==> src/rtl/dp_pkg.sv <==
// rtl/dp_pkg.sv - shared widths, register address type and write-source encodings
package dp_pkg;

  localparam int DATA_W_DEF    = 8;
  localparam int CMP_LIMIT_DEF = 10;

  typedef logic [2:0] reg_addr_t;

  localparam logic SRC_ADDER  = 1'b0;
  localparam logic SRC_CONST1 = 1'b1;

endpackage

==> src/rtl/register_file.sv <==
// rtl/register_file.sv - 8-entry register file, two combinational read ports, one write port
// R0 is hardwired to zero; no write-to-read bypass, so a same-cycle read sees the old value.
module register_file
  import dp_pkg::*;
#(
  parameter int DATA_W = DATA_W_DEF
) (
  input  logic              clk,
  input  logic              reset,
  input  reg_addr_t         read_addr1,
  input  reg_addr_t         read_addr2,
  input  reg_addr_t         write_addr,
  input  logic              write_en,
  input  logic [DATA_W-1:0] write_data,
  output logic [DATA_W-1:0] read_data1,
  output logic [DATA_W-1:0] read_data2
);

  logic [DATA_W-1:0] regs [8];

  always_ff @(posedge clk or posedge reset) begin
    if (reset) begin
      for (int i = 0; i < 8; i++) begin
        regs[i] <= '0;
      end
    end else if (write_en && (write_addr != 3'd0)) begin
      regs[write_addr] <= write_data;
    end
  end

  assign read_data1 = (read_addr1 == 3'd0) ? '0 : regs[read_addr1];
  assign read_data2 = (read_addr2 == 3'd0) ? '0 : regs[read_addr2];

endmodule

==> src/rtl/dedicated_datapath.sv <==
// rtl/dedicated_datapath.sv - register file plus adder, write-source mux, limit compare and output register
// Sum wraps modulo 2^DATA_W; outValid marks the cycle in which a freshly loaded outPort is visible.
module dedicated_datapath
  import dp_pkg::*;
#(
  parameter int          DATA_W    = DATA_W_DEF,
  parameter int unsigned CMP_LIMIT = CMP_LIMIT_DEF
) (
  input  logic              clk,
  input  logic              reset,
  input  logic              RFSrcMuxSel,
  input  logic [2:0]        readAddr1,
  input  logic [2:0]        readAddr2,
  input  logic [2:0]        writeAddr,
  input  logic              writeEn,
  input  logic              outBuf,
  output logic              iLe10,
  output logic [DATA_W-1:0] outPort,
  output logic              outValid
);

  localparam logic [31:0]       CMP_LIMIT_U = CMP_LIMIT;
  localparam logic [DATA_W-1:0] ONE         = {{(DATA_W-1){1'b0}}, 1'b1};

  logic [DATA_W-1:0] rdata1;
  logic [DATA_W-1:0] rdata2;
  logic [DATA_W-1:0] sum;
  logic [DATA_W-1:0] wdata;

  register_file #(
    .DATA_W(DATA_W)
  ) u_register_file (
    .clk       (clk),
    .reset     (reset),
    .read_addr1(readAddr1),
    .read_addr2(readAddr2),
    .write_addr(writeAddr),
    .write_en  (writeEn),
    .write_data(wdata),
    .read_data1(rdata1),
    .read_data2(rdata2)
  );

  assign sum   = rdata1 + rdata2;
  assign wdata = (RFSrcMuxSel == SRC_CONST1) ? ONE : sum;

  // Compare at 32 bits so the limit is never truncated to the datapath width.
  assign iLe10 = (32'(rdata1) <= CMP_LIMIT_U);

  always_ff @(posedge clk or posedge reset) begin
    if (reset) begin
      outPort  <= '0;
      outValid <= 1'b0;
    end else begin
      outValid <= outBuf;
      if (outBuf) begin
        outPort <= rdata1;
      end
    end
  end

endmodule

==> config.mk <==
export PLATFORM = ihp-sg13g2
export DESIGN_NAME = dedicated_datapath
export DESIGN_NICKNAME = d
export VERILOG_FILES = /design/src/rtl/dp_pkg.sv /design/src/rtl/register_file.sv /design/src/rtl/dedicated_datapath.sv
export SDC_FILE = /design/constraint.sdc
export NUM_CORES = 1
export LEC_CHECK = 0
export ABC_AREA = 1
export BUFFER_PORTS_ARGS = -buffer_cell sg13g2_buf_4
export CORE_ASPECT_RATIO = 1.75
export CORE_MARGIN = 20
export CORE_UTILIZATION = 60
export CTS_BUF_LIST = sg13g2_buf_8
export DETAILED_ROUTE_END_ITERATION = 6
export PLACE_DENSITY = 0.81
export SLEW_MARGIN = 0
export SYNTH_ARGS = -nofsm -noshare
export SYNTH_HDL_FRONTEND = slang
export SYNTH_SLANG_ARGS = --single-unit
==> constraint.sdc <==
create_clock -name clk -period 2.99 [get_ports clk]
set_input_delay 0.598 -clock clk [delete_from_list [all_inputs] [get_ports clk]]
set_output_delay 0.598 -clock clk [all_outputs]
set_load 0.01 [all_outputs]
==> metrics.md, run 1 <==
| Metric | Value |
|---|---|
| Initial antenna violation count | `0` |
| DR vias | `3779` |
| Top Ports | `24` |
| Tot GR Track Use | `0.09285` |
| Failing checks | `max-fanout violations` |
| Pwr/cell area | `350.1 nW/µm²` |
| Flops & latches, synth | `65` |
| Worst min path class | `flip-flop to flip-flop` |
| F_max | `408.5 MHz` |
| Clk Tree Root Cell | `buf_8` |
| Status | `finished with violations` |
| DP HPWL | `11530 µm` |
| Placed insts | `544` |
| Critical path class | `input pin to primary output` |
| Cell Rows | `37` |
| Synthesized cell area | `7151 µm²` |
| Max-cap violations | `0` |
| Taps Inserted | `0` |
| Final Max Tran Viols | `0` |
| Layout net count | `577` |
| Post-CTS Resized | `0` |
| Iter 0 DRT Violations | `284` |
| Number of diodes | `0` |
| Port Buffers | `23` |
| Core ar. | `11480 µm²` |
| Leak | `268.7 nW` |
| DRC Markers | `0` |
| Worst-Skew Late Latency | `0.23 ns` |
| Area share of the largest cell type after synthesis | `0.4453` |
| Critical Path RT | `2.39 ns` |
| Post-synth top area cell | `dfrbpq_1` |
| Total gr overflow | `0` |
| Hold Vio Cnt, Final | `0` |
| TritonCTS sink count | `65` |
| TritonCTS clock tree | `built` |
| Max FO, Critical Path | `8` |
| Die Y | `184.4 µm` |
| DRT antenna net count | `0` |
| Share of layout cells above drive strength 1 | `0.1250` |
| Tmin final | `2.448 ns` |
| Final setup vio count | `0` |
| Crit path arrival time | `1.85 ns` |
| Detailed-route wire length | `14520 µm` |
| Synth warn | `1` |
| Total power | `2.758 mW` |
| Syn Nets | `525` |
| Period utilisation layout | `0.8188` |
| Setup TNS | `0 ns` |
| Synth area leaders | `dfrbpq_1 45%, a21oi_1 11%, nand2_1 8.0%` |
| Setup bufs post-CTS | `0` |
| Max-slew headroom | `0.7941` |
| Drt pass-1 iters | `5` |
| Number of global-route vias before repair | `3523` |
| Reg area | `3184 µm²` |
| Largest net degree at the start of global routing | `17` |
| Cts hold-fix bufs | `0` |
| Startpoint types | `input pin` |
| Avg Inst Size Synth | `13.99 µm²` |
| RSZ-0062 raised after global routing | `no` |
| Die area | `22600 µm²` |
| Max VDD drop | `2.299 mV` |
| Distinct cells, synth | `30` |
| Number of buffers created by CTS | `17` |
| Non-Filler Instances | `576` |
| Sequential share of the synthesized area | `0.4453` |
| # fillers | `584` |
| CP Capture Type | `primary output` |
| Max Buffers Root-to-Sink | `2` |
| Worst Skew | `0.004532 ns` |
| Chip width | `122.5 µm` |
| First-pass GRT wire length | `23110 µm` |
| Worst hold slack | `0.3035 ns` |
| CTS clk-pin slew, worst paths | `0.03 ns` |
| Gpl congestion | `0.4848` |
| Synthesized instance count | `511` |
| Initial core utilization | `0.6229` |
| Depth of the CTS H-tree | `4` |
| Area Growth Syn to Fin | `10.18%` |
| Routed wire per std cell | `25.21 µm` |
| Number of vias per cell | `6.561` |
| Pins over their fanout limit | `1` |
| Tightest Pin Transition | `0.5164 ns` |
| Multi-input gate area | `3270 µm²` |
## critical path: stages
cell	delay [ns]
buf_4	0.09
inv_4	0.05
buf_1	0.16
buf_1	0.19
a21oi_1	0.07
o21ai_1	0.06
a21oi_1	0.09
nor2_1	0.15
nand4_1	0.14
a21oi_1	0.13
buf_4	0.13
## cells in the mapped netlist (all sizes together)
cell type	count
a21o	3
a21oi	85
a221oi	1
a22oi	13
and2	1
buf	34
dfrbpq	65
inv	48
mux2	2
nand2	93
nand2b	15
nand3	20
nand3b	1
nand4	8
nor2	62
nor2b	2
nor3	4
nor4	3
o21ai	44
or2	1
xnor2	3
xor2	3
## per-stage QoR
step / instance area [µm²] / utilization / setup WS (ns)
4_1_cts: 7878 / 0.6863 / 0.5649
6_report: 7878 / 0.6863 / 0.5418
3_3_place_gp: 7395 / 0.6442 / 0.5217
5_1_grt: 7878 / 0.6863 / 0.3916
2_1_floorplan: 7151 / - / 0.9652
3_5_place_dp: 7395 / 0.6442 / 0.4976
## placed cells by master, fill, tap and decap left out
cell | synthesis | routed
xor2_1 | 3 | 3
mux2_1 | 2 | 2
dfrbpq_1 | 65 | 65
nor2b_1 | 2 | 2
o21ai_1 | 44 | 44
a221oi_1 | 1 | 1
nand3_1 | 20 | 20
and2_1 | 1 | 1
nor2_1 | 56 | 56
inv_8 | 1 | 1
nand3b_1 | 1 | 1
nor4_2 | 3 | 3
inv_1 | 44 | 59
nand2_2 | 14 | 14
a21oi_1 | 85 | 85
nor3_2 | 4 | 4
inv_4 | 2 | 2
nand2b_1 | 15 | 15
a22oi_1 | 13 | 13
a21o_1 | 3 | 3
buf_2 | 2 | 1
nor2_2 | 6 | 6
inv_2 | 1 | 1
xnor2_1 | 3 | 3
buf_4 | 4 | 23
or2_1 | 1 | 1
buf_8 | 8 | 17
nand2_1 | 79 | 79
nand4_1 | 8 | 8
buf_1 | 20 | 43
## sequential cells by signal, indices dropped and copies added, names as in the netlist
name and cells:
u_register_file.regs 56, outPort 8, outValid 1
## cells by family (layout without fill, tap and decap cells)
family,Yosys count,count (layout),synth area share
compound gates,146,146,0.1908
simple gates,210,210,0.2492
flops,65,65,0.4453
buf+inv,82,147,0.09744
mux,2,2,0.005075
xor+xnor,6,6,0.01218
## path summary, 6_finish.rpt
path	from	endpoint	slack [ns]	cells past startpoint
hold reg to reg	outPort[6]	outPort[6]	0.30	2
setup reg to reg	u_register_file.regs[17]	u_register_file.regs[23]	1.22	20
max in group asynchronous	reset	u_register_file.regs[16]	1.62	5
hold / removal	outPort[6]	outPort[6]	0.30	2
setup / recovery	readAddr1[0]	iLe10	0.54	11
min in group asynchronous	reset	u_register_file.regs[35]	0.71	2
## power breakdown
| group | switching [mW] | internal, mW |
|---|---|---|
| logic | 0.318 | 0.196 |
| clock network | 0.260 | 0.428 |
| registers | 0.107 | 1.45 |
## layout make-up
class	instances	area share
multi-input cells	364	0.4150
repair buffers	67	0.08314
clock inverters	15	0.01036
inverters	48	0.03639
clock buffers	17	0.05090
flip-flops and latches	65	0.4042
## routing by layer
| metal | wire [µm] | global-route usage | vias to the layer above |
|---|---|---|---|
| Metal1 | - | - | 1858 |
| Metal2 | 7739 | 0.2707 | 1727 |
| Metal3 | 5272 | 0.1169 | 194 |
| Metal4 | 1512 | 0.006986 | 0 |
| Metal5 | 0 | 0 | - |
(Power assumes the default switching activity.)
==> run 2, diff against run 1 <==
--- a/config.mk
+++ b/config.mk
@@ -5,7 +5,7 @@
 export SDC_FILE = /design/constraint.sdc
 export NUM_CORES = 1
 export LEC_CHECK = 0
-export ABC_AREA = 1
+export ABC_AREA = 0
 export BUFFER_PORTS_ARGS = -buffer_cell sg13g2_buf_4
 export CORE_ASPECT_RATIO = 1.75
 export CORE_MARGIN = 20
==> constraint.sdc (replaced) <==
create_clock -name clk -period 2.6 [get_ports clk]
set_input_delay 0.52 -clock clk [delete_from_list [all_inputs] [get_ports clk]]
set_output_delay 0.52 -clock clk [all_outputs]
set_load 0.01 [all_outputs]
==> run 2 against run 1 <==
  * The run still ends with max-fanout violations unresolved
  * Hold slack got worse by 0.0086 ns
  * Synthesized cell count shrank 24%
  * Critical path depth increased by 1
  * Clock skew rose by 0.00081 ns
  * First-iteration DRC count decreased by 8.1%
  * Sequential share of layout area increased by 0.19 points
  * Sequential power up 35%
  * Final cell count shrank 21%
  * Utilization is 0.086 points higher
  * Power increased by 42%
  * Setup slack lost 0.30 ns
  * Critical path type is now input pin to flip-flop
  * Largest power group unchanged
  * Highest routed layer is now Metal5
==> metrics.md, run 2 <==
| Metric | Value |
|---|---|
| Status | `finished with violations` |
| Failing checks | `max-fanout violations` |
| Largest regs | `u_register_file.regs (56), outPort (8), outValid (1)` |
| Pwr/cell area | `499.8 nW/µm² (+43%)` |
| TritonCTS clock tree | `built` |
| Leak | `279.7 nW (+4.1%)` |
| Metal2 WL | `7077 µm (-8.6%)` |
| Port Buffers | `23 (unchanged)` |
| Area Growth Syn to Fin | `11.48%` |
| Final Max Tran Viols | `0 (unchanged)` |
| Routed wl Metal3 | `5385 µm (+2.1%)` |
| Tmin final | `2.355 ns` |
| Logic pwr share | `0.259 (+0.073)` |
| Internal power | `2.910 mW (+40%)` |
| F_max | `424.7 MHz` |
| Initial core utilization | `0.6164 (-0.006511)` |
| Max FO, Critical Path | `8 (unchanged)` |
| Area share of the largest cell type after synthesis | `0.4527 (+0.007350)` |
| Critical path class | `input pin to flip-flop` |
| DR vias | `3272 (-13%)` |
| Initial antenna violation count | `0 (unchanged)` |
| Most frequent cells in the layout | `66 x mux2_1, 65 x dfrbpq_1, 46 x o21ai_1` |
| Avg Inst Size Synth | `18.22 µm² (+30%)` |
| Distinct cells, synth | `32 (+6.7%)` |
| Hold depth | `2 (unchanged)` |
| Cell Rows | `37 (unchanged)` |
| Max-slew headroom | `0.7445 (-0.04960)` |
| Routed wire per std cell | `30.85 µm (+22%)` |
| Worst hold slack | `0.2949 ns (-0.008601 ns)` |
| Drt pass-1 iters | `4 (-1)` |
| Final setup vio count | `0 (unchanged)` |
| Sw Share | `0.2576 (+0.009177)` |
| TritonCTS sink count | `65 (unchanged)` |
| Flops & latches, synth | `65 (unchanged)` |
| Clk network pwr share | `0.202 (-0.048)` |
| Reg with most FFs | `u_register_file.regs` |
| Die Y | `183.2 µm (-0.64%)` |
| # fillers | `516 (-12%)` |
| Chip width | `121.9 µm (-0.55%)` |
| Pins over their fanout limit | `1 (unchanged)` |
| P_sw | `1.010 mW (+47%)` |
| Sequential share of power | `0.538 (-0.026)` |
| Max VDD drop | `4.655 mV (+100%)` |
| RSZ-0062 raised after global routing | `no` |
| Number of diodes | `0 (unchanged)` |
| Startpoint types | `input pin` |
| Syn Nets | `400 (-24%)` |
| CTS clk-pin slew, worst paths | `0.03 ns (about the same)` |
| DP HPWL | `10800 µm (-6.4%)` |
| Post-synth top cells | `66 x mux2_1, 65 x dfrbpq_1, 46 x o21ai_1` |
| Routed length on Metal4 | `1493 µm (-1.3%)` |
| Share of layout cells above drive strength 1 | `0.1126 (-0.01242)` |
| Number of buffers created by CTS | `17 (unchanged)` |
| Period utilisation layout | `0.9056` |
| Hold Vio Cnt, Final | `0 (unchanged)` |
| Layout net count | `454 (-21%)` |
| Non-Filler Instances | `453 (-21%)` |
| Number of vias per cell | `7.223 (+10%)` |
| Number of global-route vias before repair | `3122 (-11%)` |
| DRT antenna net count | `0 (unchanged)` |
| Placed insts | `421 (-23%)` |
| First-pass GRT wire length | `21790 µm (-5.7%)` |
| Max-cap violations | `0 (unchanged)` |
| Tot GR Track Use | `0.09070 (-0.002143)` |
| Core ar. | `11410 µm² (-0.58%)` |
| Count leader, synth | `mux2_1` |
| Max Buffers Root-to-Sink | `2 (unchanged)` |
| Detailed-route wire length | `13980 µm (-3.8%)` |
| Taps Inserted | `0 (unchanged)` |
| Sequential share of the synthesized area | `0.4527 (+0.007350)` |
| Reg area | `3184 µm² (unchanged)` |
| Worst Skew | `0.005345 ns (+0.0008138 ns)` |
| Critical Path RT | `2.71 ns (+0.32 ns)` |
| Synth area leaders | `dfrbpq_1 45%, mux2_1 17%, o21ai_1 5.9%` |
| Synthesized instance count | `386 (-24%)` |
| Crit path arrival time | `2.46 ns (+0.61 ns)` |
| Setup TNS | `0 ns (unchanged)` |
| Setup bufs post-CTS | `0 (unchanged)` |
| Worst min path class | `flip-flop to flip-flop` |
| DRC Markers | `0 (unchanged)` |
| Iter 0 DRT Violations | `261 (-8.1%)` |
| Top Ports | `24 (unchanged)` |
| Synth warn | `1 (unchanged)` |
| Die area | `22330 µm² (-1.2%)` |
| Cts hold-fix bufs | `0 (unchanged)` |
| Most common cell after layout, fill and taps aside | `mux2_1` |
| Multi-input gate area | `3491 µm² (+6.8%)` |
| Worst-Skew Late Latency | `0.23 ns (about the same)` |
| Gpl congestion | `0.4897 (+1.0%)` |
| Depth of the CTS H-tree | `4 (unchanged)` |
| Main synth FF type | `dfrbpq_1` |
| CP Capture Type | `flip-flop` |
| Synthesized cell area | `7034 µm² (-1.6%)` |
| R2R depth | `10 (-50%)` |
| Clk Tree Root Cell | `buf_8` |
| Number of flip-flops under the largest register name | `56 (unchanged)` |
| Tightest Pin Transition | `0.6407 ns (+0.1244 ns)` |
| Largest net degree at the start of global routing | `17 (unchanged)` |
| Total gr overflow | `0 (unchanged)` |
| Post-synth top area cell | `dfrbpq_1` |
| Post-CTS Resized | `0 (unchanged)` |
==> run 2: per-layer routing <==
metal   up-vias  GRT usage  part of all wire
Metal2     1510     0.2432              0.51
Metal1     1560          -                 -
Metal4        2    0.01243              0.11
Metal5        -          0            0.0015
Metal3      200     0.1208              0.39
==> run 2: final cells by class <==
cell class                      count  area share
Clock buffer                       17     0.05113
Sequential cell                    65      0.4061
Timing Repair Buffer               64     0.08168
Inverter                            8    0.005553
Clock inverter                     15     0.01041
Multi-Input combinational cell    284      0.4452
==> run 2: path summary, 6_finish.rpt <==
check / start / end / slack (ns)
max in group asynchronous: reset / u_register_file.regs[51] / 1.45
max: readAddr1[2] / u_register_file.regs[45] / 0.25
max reg2reg: u_register_file.regs[49] / u_register_file.regs[22] / 0.74
min in group asynchronous: reset / u_register_file.regs[16] / 0.58
min: outPort[6] / outPort[6] / 0.29
min reg2reg: outPort[6] / outPort[6] / 0.29
==> run 2: kinds of logic (layout without fill, tap and decap cells) <==
group	after synthesis	after routing	synth area share
mux	73	73	0.2082
flops	65	65	0.4527
xor+xnor	10	10	0.02064
simple gates	117	117	0.1447
buf+inv	37	104	0.05107
compound gates	84	84	0.1227
==> run 2: critical path, cell delays in order <==
cell	delay, ns
buf_4	0.09
buf_2	0.13
buf_2	0.17
buf_1	0.17
o21ai_1	0.09
a221oi_1	0.32
nor2_1	0.21
and2_1	0.11
o21ai_1	0.08
and4_1	0.15
nand3b_1	0.24
mux2_1	0.18
==> run 2: per-stage QoR <==
stage | utilization | power [mW] | cell area [µm²] | setup slack [ns]
2_1_floorplan | - | 2.799 | 7034 | 0.6072
3_5_place_dp | 0.6448 | 3.118 | 7359 | 0.05394
5_1_grt | 0.6871 | 4.093 | 7842 | 0.09311
3_3_place_gp | 0.6448 | 3.072 | 7359 | 0.1372
4_1_cts | 0.6871 | 3.916 | 7842 | 0.2766
6_report | 0.6871 | 3.919 | 7842 | 0.2455
==> run 2: power by group through the flow <==
stage	clock, mW	combinational (mW)	sequential (mW)
floorplan	0	0.756	2.04
CTS	0.797	1.01	2.11
global route	0.836	1.11	2.15
global placement	0	0.970	2.10
detailed placement	0	0.999	2.12
finish	0.793	1.02	2.11
